--- src/rtl/dual_core_bus_pkg.sv ---
// Purpose : shared types and constants for the dual-core bus arbiter.
// Latency : n/a (declarations only).
// Backpr. : n/a (declarations only).
package dual_core_bus_pkg;

    localparam int ADDR_W_DEF = 9;
    localparam int DATA_W_DEF = 8;

    localparam logic RW_READ  = 1'b0;
    localparam logic RW_WRITE = 1'b1;

    // Encoding of which core was granted most recently.
    localparam logic SERVED_CORE0 = 1'b0;
    localparam logic SERVED_CORE1 = 1'b1;

    typedef enum logic [1:0] {
        IDLE = 2'd0,
        GNT0 = 2'd1,
        GNT1 = 2'd2
    } arb_state_t;

endpackage

--- src/rtl/bus_grant_fsm.sv ---
// Purpose : ownership FSM for the shared bus (state, last_served, optional hold counter).
// Latency : request to grant 1 cycle; release to next grant 1 cycle (direct hand-off).
// Backpr. : a core holds ownership while it requests; with ARB_TIMEOUT_EN it is
//           preempted after MAX_HOLD cycles if the other core is waiting.
// Ports   : clk, reset (sync, active-low), req0/req1 in, state out.
module bus_grant_fsm
    import dual_core_bus_pkg::*;
#(
    parameter int MAX_HOLD = 16
) (
    input  logic       clk,
    input  logic       reset,
    input  logic       req0,
    input  logic       req1,
    output arb_state_t state
);

    arb_state_t state_nxt;
    logic       last_served;
    logic       last_served_nxt;
    logic       hold_expired;

`ifdef ARB_TIMEOUT_EN
    localparam int HOLD_W = (MAX_HOLD > 2) ? $clog2(MAX_HOLD) : 1;
    localparam logic [HOLD_W-1:0] HOLD_LAST = HOLD_W'(MAX_HOLD - 1);

    logic [HOLD_W-1:0] hold_cnt;
    logic [HOLD_W-1:0] hold_cnt_nxt;

    // Counter saturates at HOLD_LAST so a late request from the waiting core
    // still triggers the hand-off on the very next edge.
    assign hold_expired = (hold_cnt == HOLD_LAST);

    always_comb begin
        hold_cnt_nxt = hold_cnt;
        if (state_nxt != state || state == IDLE) begin
            hold_cnt_nxt = '0;
        end else if (!hold_expired) begin
            hold_cnt_nxt = hold_cnt + 1'b1;
        end
    end

    always_ff @(posedge clk) begin
        if (!reset) begin
            hold_cnt <= '0;
        end else begin
            hold_cnt <= hold_cnt_nxt;
        end
    end
`else
    assign hold_expired = 1'b0;
`endif

    always_comb begin
        state_nxt       = state;
        last_served_nxt = last_served;
        unique case (state)
            IDLE: begin
                if (req0 && req1) begin
                    state_nxt = (last_served == SERVED_CORE1) ? GNT0 : GNT1;
                end else if (req0) begin
                    state_nxt = GNT0;
                end else if (req1) begin
                    state_nxt = GNT1;
                end
            end
            GNT0: begin
                if (!req0 || (hold_expired && req1)) begin
                    state_nxt       = req1 ? GNT1 : IDLE;
                    last_served_nxt = SERVED_CORE0;
                end
            end
            GNT1: begin
                if (!req1 || (hold_expired && req0)) begin
                    state_nxt       = req0 ? GNT0 : IDLE;
                    last_served_nxt = SERVED_CORE1;
                end
            end
            default: begin
                state_nxt = IDLE;
            end
        endcase
    end

    always_ff @(posedge clk) begin
        if (!reset) begin
            state       <= IDLE;
            last_served <= SERVED_CORE1;
        end else begin
            state       <= state_nxt;
            last_served <= last_served_nxt;
        end
    end

endmodule

--- src/rtl/dual_core_bus_arbiter.sv ---
// Purpose : arbitrates one memory/GPIO port between core0 and core1 and muxes the data paths.
// Latency : grant 1 cycle after request; address/data/rw/read-data paths are combinational.
// Backpr. : a non-granted core waits with its request held; no request is dropped.
// Ports   : clk, reset (sync, active-low); per core request/grant/data_in/data_out/address/rw;
//           memory side RAM_address, RAM_data_in, RAM_data_out, rw.
// Config  : define ARB_TIMEOUT_EN to force hand-off after MAX_HOLD cycles of contended ownership.
module dual_core_bus_arbiter
    import dual_core_bus_pkg::*;
#(
    parameter int ADDR_W   = ADDR_W_DEF,
    parameter int DATA_W   = DATA_W_DEF,
    parameter int MAX_HOLD = 16
) (
    input  logic              clk,
    input  logic              reset,
    input  logic              core0_request,
    output logic              core0_grant,
    input  logic [DATA_W-1:0] core0_data_in,
    output logic [DATA_W-1:0] core0_data_out,
    input  logic [ADDR_W-1:0] core0_address,
    input  logic              core0_rw,
    input  logic              core1_request,
    output logic              core1_grant,
    input  logic [DATA_W-1:0] core1_data_in,
    output logic [DATA_W-1:0] core1_data_out,
    input  logic [ADDR_W-1:0] core1_address,
    input  logic              core1_rw,
    output logic [ADDR_W-1:0] RAM_address,
    output logic [DATA_W-1:0] RAM_data_in,
    input  logic [DATA_W-1:0] RAM_data_out,
    output logic              rw
);

    arb_state_t state;

    bus_grant_fsm #(
        .MAX_HOLD (MAX_HOLD)
    ) u_fsm (
        .clk   (clk),
        .reset (reset),
        .req0  (core0_request),
        .req1  (core1_request),
        .state (state)
    );

    assign core0_grant = (state == GNT0);
    assign core1_grant = (state == GNT1);

    // With no owner the memory sees a read of address 0, so an idle bus can
    // never produce a spurious write.
    always_comb begin
        RAM_address    = '0;
        RAM_data_in    = '0;
        rw             = RW_READ;
        core0_data_out = '0;
        core1_data_out = '0;
        unique case (state)
            GNT0: begin
                RAM_address    = core0_address;
                RAM_data_in    = core0_data_in;
                rw             = core0_rw;
                core0_data_out = RAM_data_out;
            end
            GNT1: begin
                RAM_address    = core1_address;
                RAM_data_in    = core1_data_in;
                rw             = core1_rw;
                core1_data_out = RAM_data_out;
            end
            default: begin
            end
        endcase
    end

endmodule

--- config.mk ---
export PLATFORM = asap7
export DESIGN_NAME = dual_core_bus_arbiter
export DESIGN_NICKNAME = d
export VERILOG_FILES = /design/src/rtl/dual_core_bus_pkg.sv /design/src/rtl/bus_grant_fsm.sv /design/src/rtl/dual_core_bus_arbiter.sv
export SDC_FILE = /design/constraint.sdc
export NUM_CORES = 1
export LEC_CHECK = 0
export BUFFER_PORTS_ARGS = -buffer_cell BUFx3_ASAP7_75t_R
export CORE_AREA = 1.2 1.2 6.1 6.3
export CORNER = TC
export DETAILED_ROUTE_END_ITERATION = 12
export DIE_AREA = 0 0 7.3 7.5
export GPL_TIMING_DRIVEN = 0
export HOLD_SLACK_MARGIN = 2.0
export PLACE_DENSITY_LB_ADDON = 0.1
export SETUP_SLACK_MARGIN = 5.0
export SLEW_MARGIN = 20
export SYNTH_ARGS = -nofsm -noshare
export SYNTH_HDL_FRONTEND = slang
export SYNTH_SLANG_ARGS = --single-unit
--- constraint.sdc ---
# times in ps, capacitances in fF
create_clock -name clk -period 207 [get_ports clk]
set_clock_uncertainty 5 [all_clocks]
set_input_delay 0 -clock clk [delete_from_list [all_inputs] [get_ports clk]]
set_output_delay 0 -clock clk [all_outputs]
set_load 10 [all_outputs]
==> results of run 1 <==
[routing by layer]
metal | vias up | global-route usage
M1 | 428 | -
M2 | 524 | 0.137
M3 | 88 | 0.160
M4 | 45 | 0.0332
M5 | 0 | 0.0557
M6 | 0 | 0
M7 | - | 0
[sequential cells by signal, indices dropped and copies added (netlist names)]
signal,count
u_fsm.last_served,1
u_fsm.state,2
[worst register-to-register path: stages (launching register included)]
cell and delay [ps]:
DFFHQNx1 68, BUFx3 37, AO22x1 29, AND3x1 24
BUFx2 17
[cell type report]
class / count / area, µm²
clock buffer: 4 / 0.292
fill: 108 / 4.46
sequential: 3 / 0.875
buffer: 4 / 0.612
multi-input combinational: 46 / 5.31
timing repair buffer: 97 / 10.5
tap: 36 / 1.05
inverter: 5 / 0.292
[through the flow]
step | hold WS [ps] | setup TNS [ps]
floorplan | -3.15 | 0
global placement | 14.3 | 0
detailed placement | 13.9 | 0
CTS | 12.4 | -161
global route | 11.5 | -422
finish | 13.5 | -206
[cell usage in the layout, fill, tap and decap left out]
master / n
BUFx4f: 2
BUFx12f: 1
NAND2x1: 2
OAI21x1: 1
AO22x2: 14
AND2x2: 2
OA21x2: 1
AO22x1: 5
BUFx3: 56
INVx1: 3
INVx3: 1
DFFHQNx1: 3
BUFx6f: 36
INVx4: 1
AND2x4: 2
BUFx2: 10
AND3x1: 17
AO221x1: 1
OA211x2: 1
[power breakdown]
part / leakage, nW / switching (mW) / total (mW) / internal, mW
combinational: 24.4 / 0.0650 / 0.126 / 0.0606
clock: 0.273 / 0.00918 / 0.0284 / 0.0192
sequential: 0.667 / 0.00108 / 0.0195 / 0.0184
total: 25.3 / 0.0752 / 0.174 / 0.0982
[cells by family (layout without fill, tap and decap cells)]
group	count (synthesis)	in the layout	synth area share
flops	3	3	0.125
compound gates	23	23	0.444
buf+inv	10	110	0.140
simple gates	22	23	0.292
[path summary, 6_finish.rpt]
kind | start | endpoint | slack [ps] | cells past startpoint
setup / recovery | u_fsm.state[1] | RAM_address[6] | -14 | 5
setup reg to reg | u_fsm.state[1] | u_fsm.state[0] | 16 | 4
hold / removal | core1_request | u_fsm.state[1] | 13 | 3
hold reg to reg | u_fsm.last_served | u_fsm.last_served | 96 | 3
[what timing repair did]
item	in CTS	in global routing
hold buffers	6	0
endpoints found under the hold margin	3	0
gates cloned	2	0
setup buffers	7	0
gates resized for setup	74	3
pin swaps	0	4
setup endpoints to repair	36	36
==> summary.txt, run 1 <==
outcome -> complete, but fails checks
failing checks -> setup timing
Final Non-Filler Cells -> 195
nets -> 208
fraction of the yosys area taken by sequential cells -> 0.125
critical path class -> register to primary output
Least-Margin Pin Slew -> 50.6 ps
Final Setup Violations -> 26
Worst IR Drop VDD -> 3.37 mV
M4 WL -> 39 µm
post-route setup slack -> -14.4 ps
Finished Cell Area -> 18.9 µm²
clock sinks -> 3
worst-path maximum fanout -> 10
DRC viols -> 0
Clock transition at path regs -> 10 ps
Post-Syn Area -> 7.00 µm²
GRT overflow -> 0
Die X -> 7.30 µm
number of vias per cell -> 5.56
CP Buf/Inv Count -> 3
DRT iter0 DRCs -> 0
first-pass GRT wire length -> 550 µm
Final period util -> 1.07
placed cells -> 177
# IOs -> 84
asr flop ratio synth -> 0
final hold vios -> 0
power per cell area -> 9180 mW/mm²
delay-heaviest family, CP -> flip-flops
Pleak -> 25.3 nW
Ant. Diodes -> 0
CP arrival -> 216 ps
CP startpoint kind -> register
DR pass1 iterations -> 1
DR WL/cell -> 1.83 µm
Placer Congestion -> 0.464
CTS buffer count -> 3
Die ar. -> 54.8 µm²
ys flop type -> DFFHQNx1
Post-Place Setup Slack -> 0.821 ps
syn_nets -> 106
total placed instance area -> 15.3 µm²
clock latency on the worst-skew pair -> 34 ps
GRT Overall Usage -> 0.0790
CTS tree -> built
DP HPWL -> 268 µm
area share of the largest cell type after synthesis -> 0.213
slowest stage cell, crit path -> DFFHQNx1
number of global-route vias before repair -> 1152
vias after detailed routing -> 1085
crit-path cells -> INVx3 -> AND2x4 -> BUFx4f -> AO22x2 -> BUFx6f
Yosys reg bits -> 3
post-route core utilization -> 0.809
core area -> 23.4 µm²
fmax -> 4520 MHz
Routed Antenna Nets -> 0
min cycle time layout -> 221 ps
Die Y -> 7.50 µm
CTS root buf -> BUFx2
RSZ-0062 raised after global routing -> true
buffers added on ports -> 83
CP peak stage delay -> 68 ps
number of max-cap violations -> 0
cell taking the most area after synthesis -> AND3x1
yosys warns -> 1
Hold/Removal Path Class -> input pin to register
largest net degree at the start of global routing -> 12
Tot Pwr -> 0.174 mW
clk buf depth -> 2
Synth Instances -> 58
Cell variety after synth -> 19
post-route M2 wirelength -> 118 µm
fraction of layout cells with a size suffix above 1 -> 0.799
M3 wire length -> 160 µm
Area Growth Syn to Fin -> 170%
top cells by area, synth -> AND3x1, AO22x1, AO22x2
Critical Path End Type -> primary output
Max Slew Vio Count -> 0
Initial Util -> 0.300
syn_area_per_cell -> 0.121 µm²
Slew Limit Headroom -> 0.842
H-Tree Depth -> 1
final wirelength -> 357 µm
most frequent cells after synthesis -> AND3x1, AO22x1, AO22x2
cell with the most instances after synthesis -> AND3x1
top sig layer -> M5
Site Rows -> 18
critical path data required time -> 202 ps
Power figures use the tool's default switching activity.
==> inputs of run 2 (changes only) <==
--- a/config.mk
+++ b/config.mk
@@ -13,7 +13,7 @@
 export GPL_TIMING_DRIVEN = 0
 export HOLD_SLACK_MARGIN = 2.0
 export PLACE_DENSITY_LB_ADDON = 0.1
-export SETUP_SLACK_MARGIN = 5.0
+export SKIP_CTS_REPAIR_TIMING = 1
 export SLEW_MARGIN = 20
 export SYNTH_ARGS = -nofsm -noshare
 export SYNTH_HDL_FRONTEND = slang
==> run 2 against run 1 <==
Net effect: the flow still finishes with violations (setup timing); worst hold slack worse by 1.4 ps; sequential cell count did not move; final cell count is 0.51% higher; global-route usage decreased by 1.3 points; design area down 1.9%; core utilization is 1.6 points lower; clock power about the same; clock-buffer cell count did not move; critical path depth did not move.
==> summary.txt, run 2 (same netlist as run 1, synthesis figures left out) <==
nets -> 209 (was 208)
GRT Overall Usage -> 0.0659 (was 0.0790)
Post-Place Setup Slack -> 0.821 ps (unchanged)
DRT iter0 DRCs -> 9 (was 0)
final hold vios -> 0 (unchanged)
number of global-route vias before repair -> 1018 (was 1152)
clock sinks -> 3 (unchanged)
FF-to-FF Start -> u_fsm.state[0] (was u_fsm.state[1])
fraction of layout cells with a size suffix above 1 -> 0.831 (was 0.799)
Placer Congestion -> 0.464 (unchanged)
Critical Path End Type -> primary output (unchanged)
hold wc startpoint -> reset (was core1_request)
end of the worst hold path -> u_fsm.state[0] (was u_fsm.state[1])
critical path class -> register to primary output (unchanged)
top flop regs -> u_fsm.state (2), u_fsm.last_served (1) (unchanged)
vias after detailed routing -> 1071 (was 1085)
Pleak -> 24.0 nW (was 25.3 nW)
Hold/Removal Path Class -> input pin to register (unchanged)
DRC viols -> 0 (unchanged)
Least-Margin Pin Slew -> 46.4 ps (was 50.6 ps)
Clock transition at path regs -> 10 ps (about the same)
Die ar. -> 54.8 µm² (unchanged)
Max Slew Vio Count -> 0 (unchanged)
reg-to-reg endpoint -> u_fsm.last_served (was u_fsm.state[0])
post-route setup slack -> -17.6 ps (was -14.4 ps)
core area -> 23.4 µm² (unchanged)
max reg flops -> 2 (unchanged)
largest net degree at the start of global routing -> 11 (was 12)
Final period util -> 1.09 (was 1.07)
GRT overflow -> 0 (unchanged)
Worst IR Drop VDD -> 3.19 mV (was 3.37 mV)
H-Tree Depth -> 1 (unchanged)
number of vias per cell -> 5.46 (was 5.56)
Die Y -> 7.50 µm (unchanged)
clk buf depth -> 2 (unchanged)
DR WL/cell -> 1.83 µm (about the same)
# IOs -> 84 (unchanged)
Initial Util -> 0.300 (unchanged)
largest register by flop count -> u_fsm.state (unchanged)
WHS -> 12.1 ps (was 13.5 ps)
power per cell area -> 9350 mW/mm² (was 9180 mW/mm²)
DR pass1 iterations -> 2 (was 1)
fillers -> 118 (was 108)
Multi-input gate area -> 5.37 µm² (was 5.31 µm²)
min cycle time layout -> 225 ps (was 221 ps)
first-pass GRT wire length -> 463 µm (was 550 µm)
register area -> 0.889 µm² (was 0.875 µm²)
clock latency on the worst-skew pair -> 34 ps (about the same)
RSZ-0062 raised after global routing -> true (unchanged)
DP HPWL -> 268 µm (unchanged)
Die X -> 7.30 µm (unchanged)
commonest non-fill, non-tap cells in the layout -> BUFx3, BUFx6f, AO22x2 (was BUFx3, BUFx6f, AND3x1)
CP arrival -> 220 ps (was 216 ps)
Slew Limit Headroom -> 0.855 (was 0.842)
Ant. Diodes -> 0 (unchanged)
worst-path maximum fanout -> 5 (was 10)
worst hold stages -> 4 (was 3)
Routed Antenna Nets -> 0 (unchanged)
Final Setup Violations -> 26 (unchanged)
critical path data required time -> 202 ps (about the same)
Site Rows -> 18 (unchanged)
final wirelength -> 358 µm (was 357 µm)
buffers added on ports -> 83 (unchanged)
fmax -> 4450 MHz (was 4520 MHz)
CTS root buf -> BUFx2 (unchanged)
most common cell after layout, fill and taps aside -> BUFx3 (unchanged)
outcome -> complete, but fails checks (unchanged)
failing checks -> setup timing (unchanged)
number of max-cap violations -> 0 (unchanged)
CTS tree -> built (unchanged)
CTS buffer count -> 3 (unchanged)
Area Growth Syn to Fin -> 165% (was 170%)
R2R cell count -> 5 (was 4)
R2R setup slack -> 11 ps (was 16 ps)
CP startpoint kind -> register (unchanged)
-- run 2: worst max path at each step --
stage                    from        endpoint  slack, ps  cells past startpoint
6_report       u_fsm.state[1]  RAM_data_in[6]        -18                      5
5_1_grt        u_fsm.state[1]  RAM_data_in[6]        -24                      5
4_1_cts        u_fsm.state[0]  RAM_address[0]        -38                      5
3_5_place_dp   u_fsm.state[0]  RAM_address[0]        0.8                      5
3_3_place_gp   u_fsm.state[0]  RAM_address[1]          1                      5
2_1_floorplan  u_fsm.state[1]  RAM_address[0]         11                      4
-- run 2: final cells by class --
cell class / instances / area share
clock buffers: 4 / 0.0157
flip-flops and latches: 3 / 0.0480
well taps: 36 / 0.0566
repair buffers: 97 / 0.537
plain buffers: 5 / 0.0378
inverters: 5 / 0.0157
multi-input cells: 46 / 0.290
-- run 2: layer usage --
metal,wire [µm],vias to the layer above,global-route usage
M1,-,430,-
M2,120,501,0.130
M3,156,95,0.108
M4,40,45,0.0340
M5,41,0,0.0572
M6,0,0,0
M7,0,-,0
-- run 2: worst max-delay path: stages, from the launching register on --
cell and delay (ps):
DFFHQNx1 61, BUFx3 29, AND2x4 23, BUFx6f 20, AO22x2 27, BUFx6f 23
-- run 2: per-stage QoR --
step	utilization	power [mW]	TNS [ps]	instance area [µm²]	instances
6_report	0.793	0.173	-271	18.5	196
5_1_grt	0.793	0.179	-456	18.5	196
4_1_cts	0.668	0.153	-611	15.6	181
3_3_place_gp	0.655	0.125	0	15.3	177
2_1_floorplan	-	0.0851	0	7.00	58
3_5_place_dp	0.655	0.125	0	15.3	177
-- run 2: where the power goes --
part / internal (mW) / switching, mW
Sequential: 0.0185 / 0.00139
Combinational: 0.0599 / 0.0648
Clock: 0.0192 / 0.00935
Total: 0.0977 / 0.0756
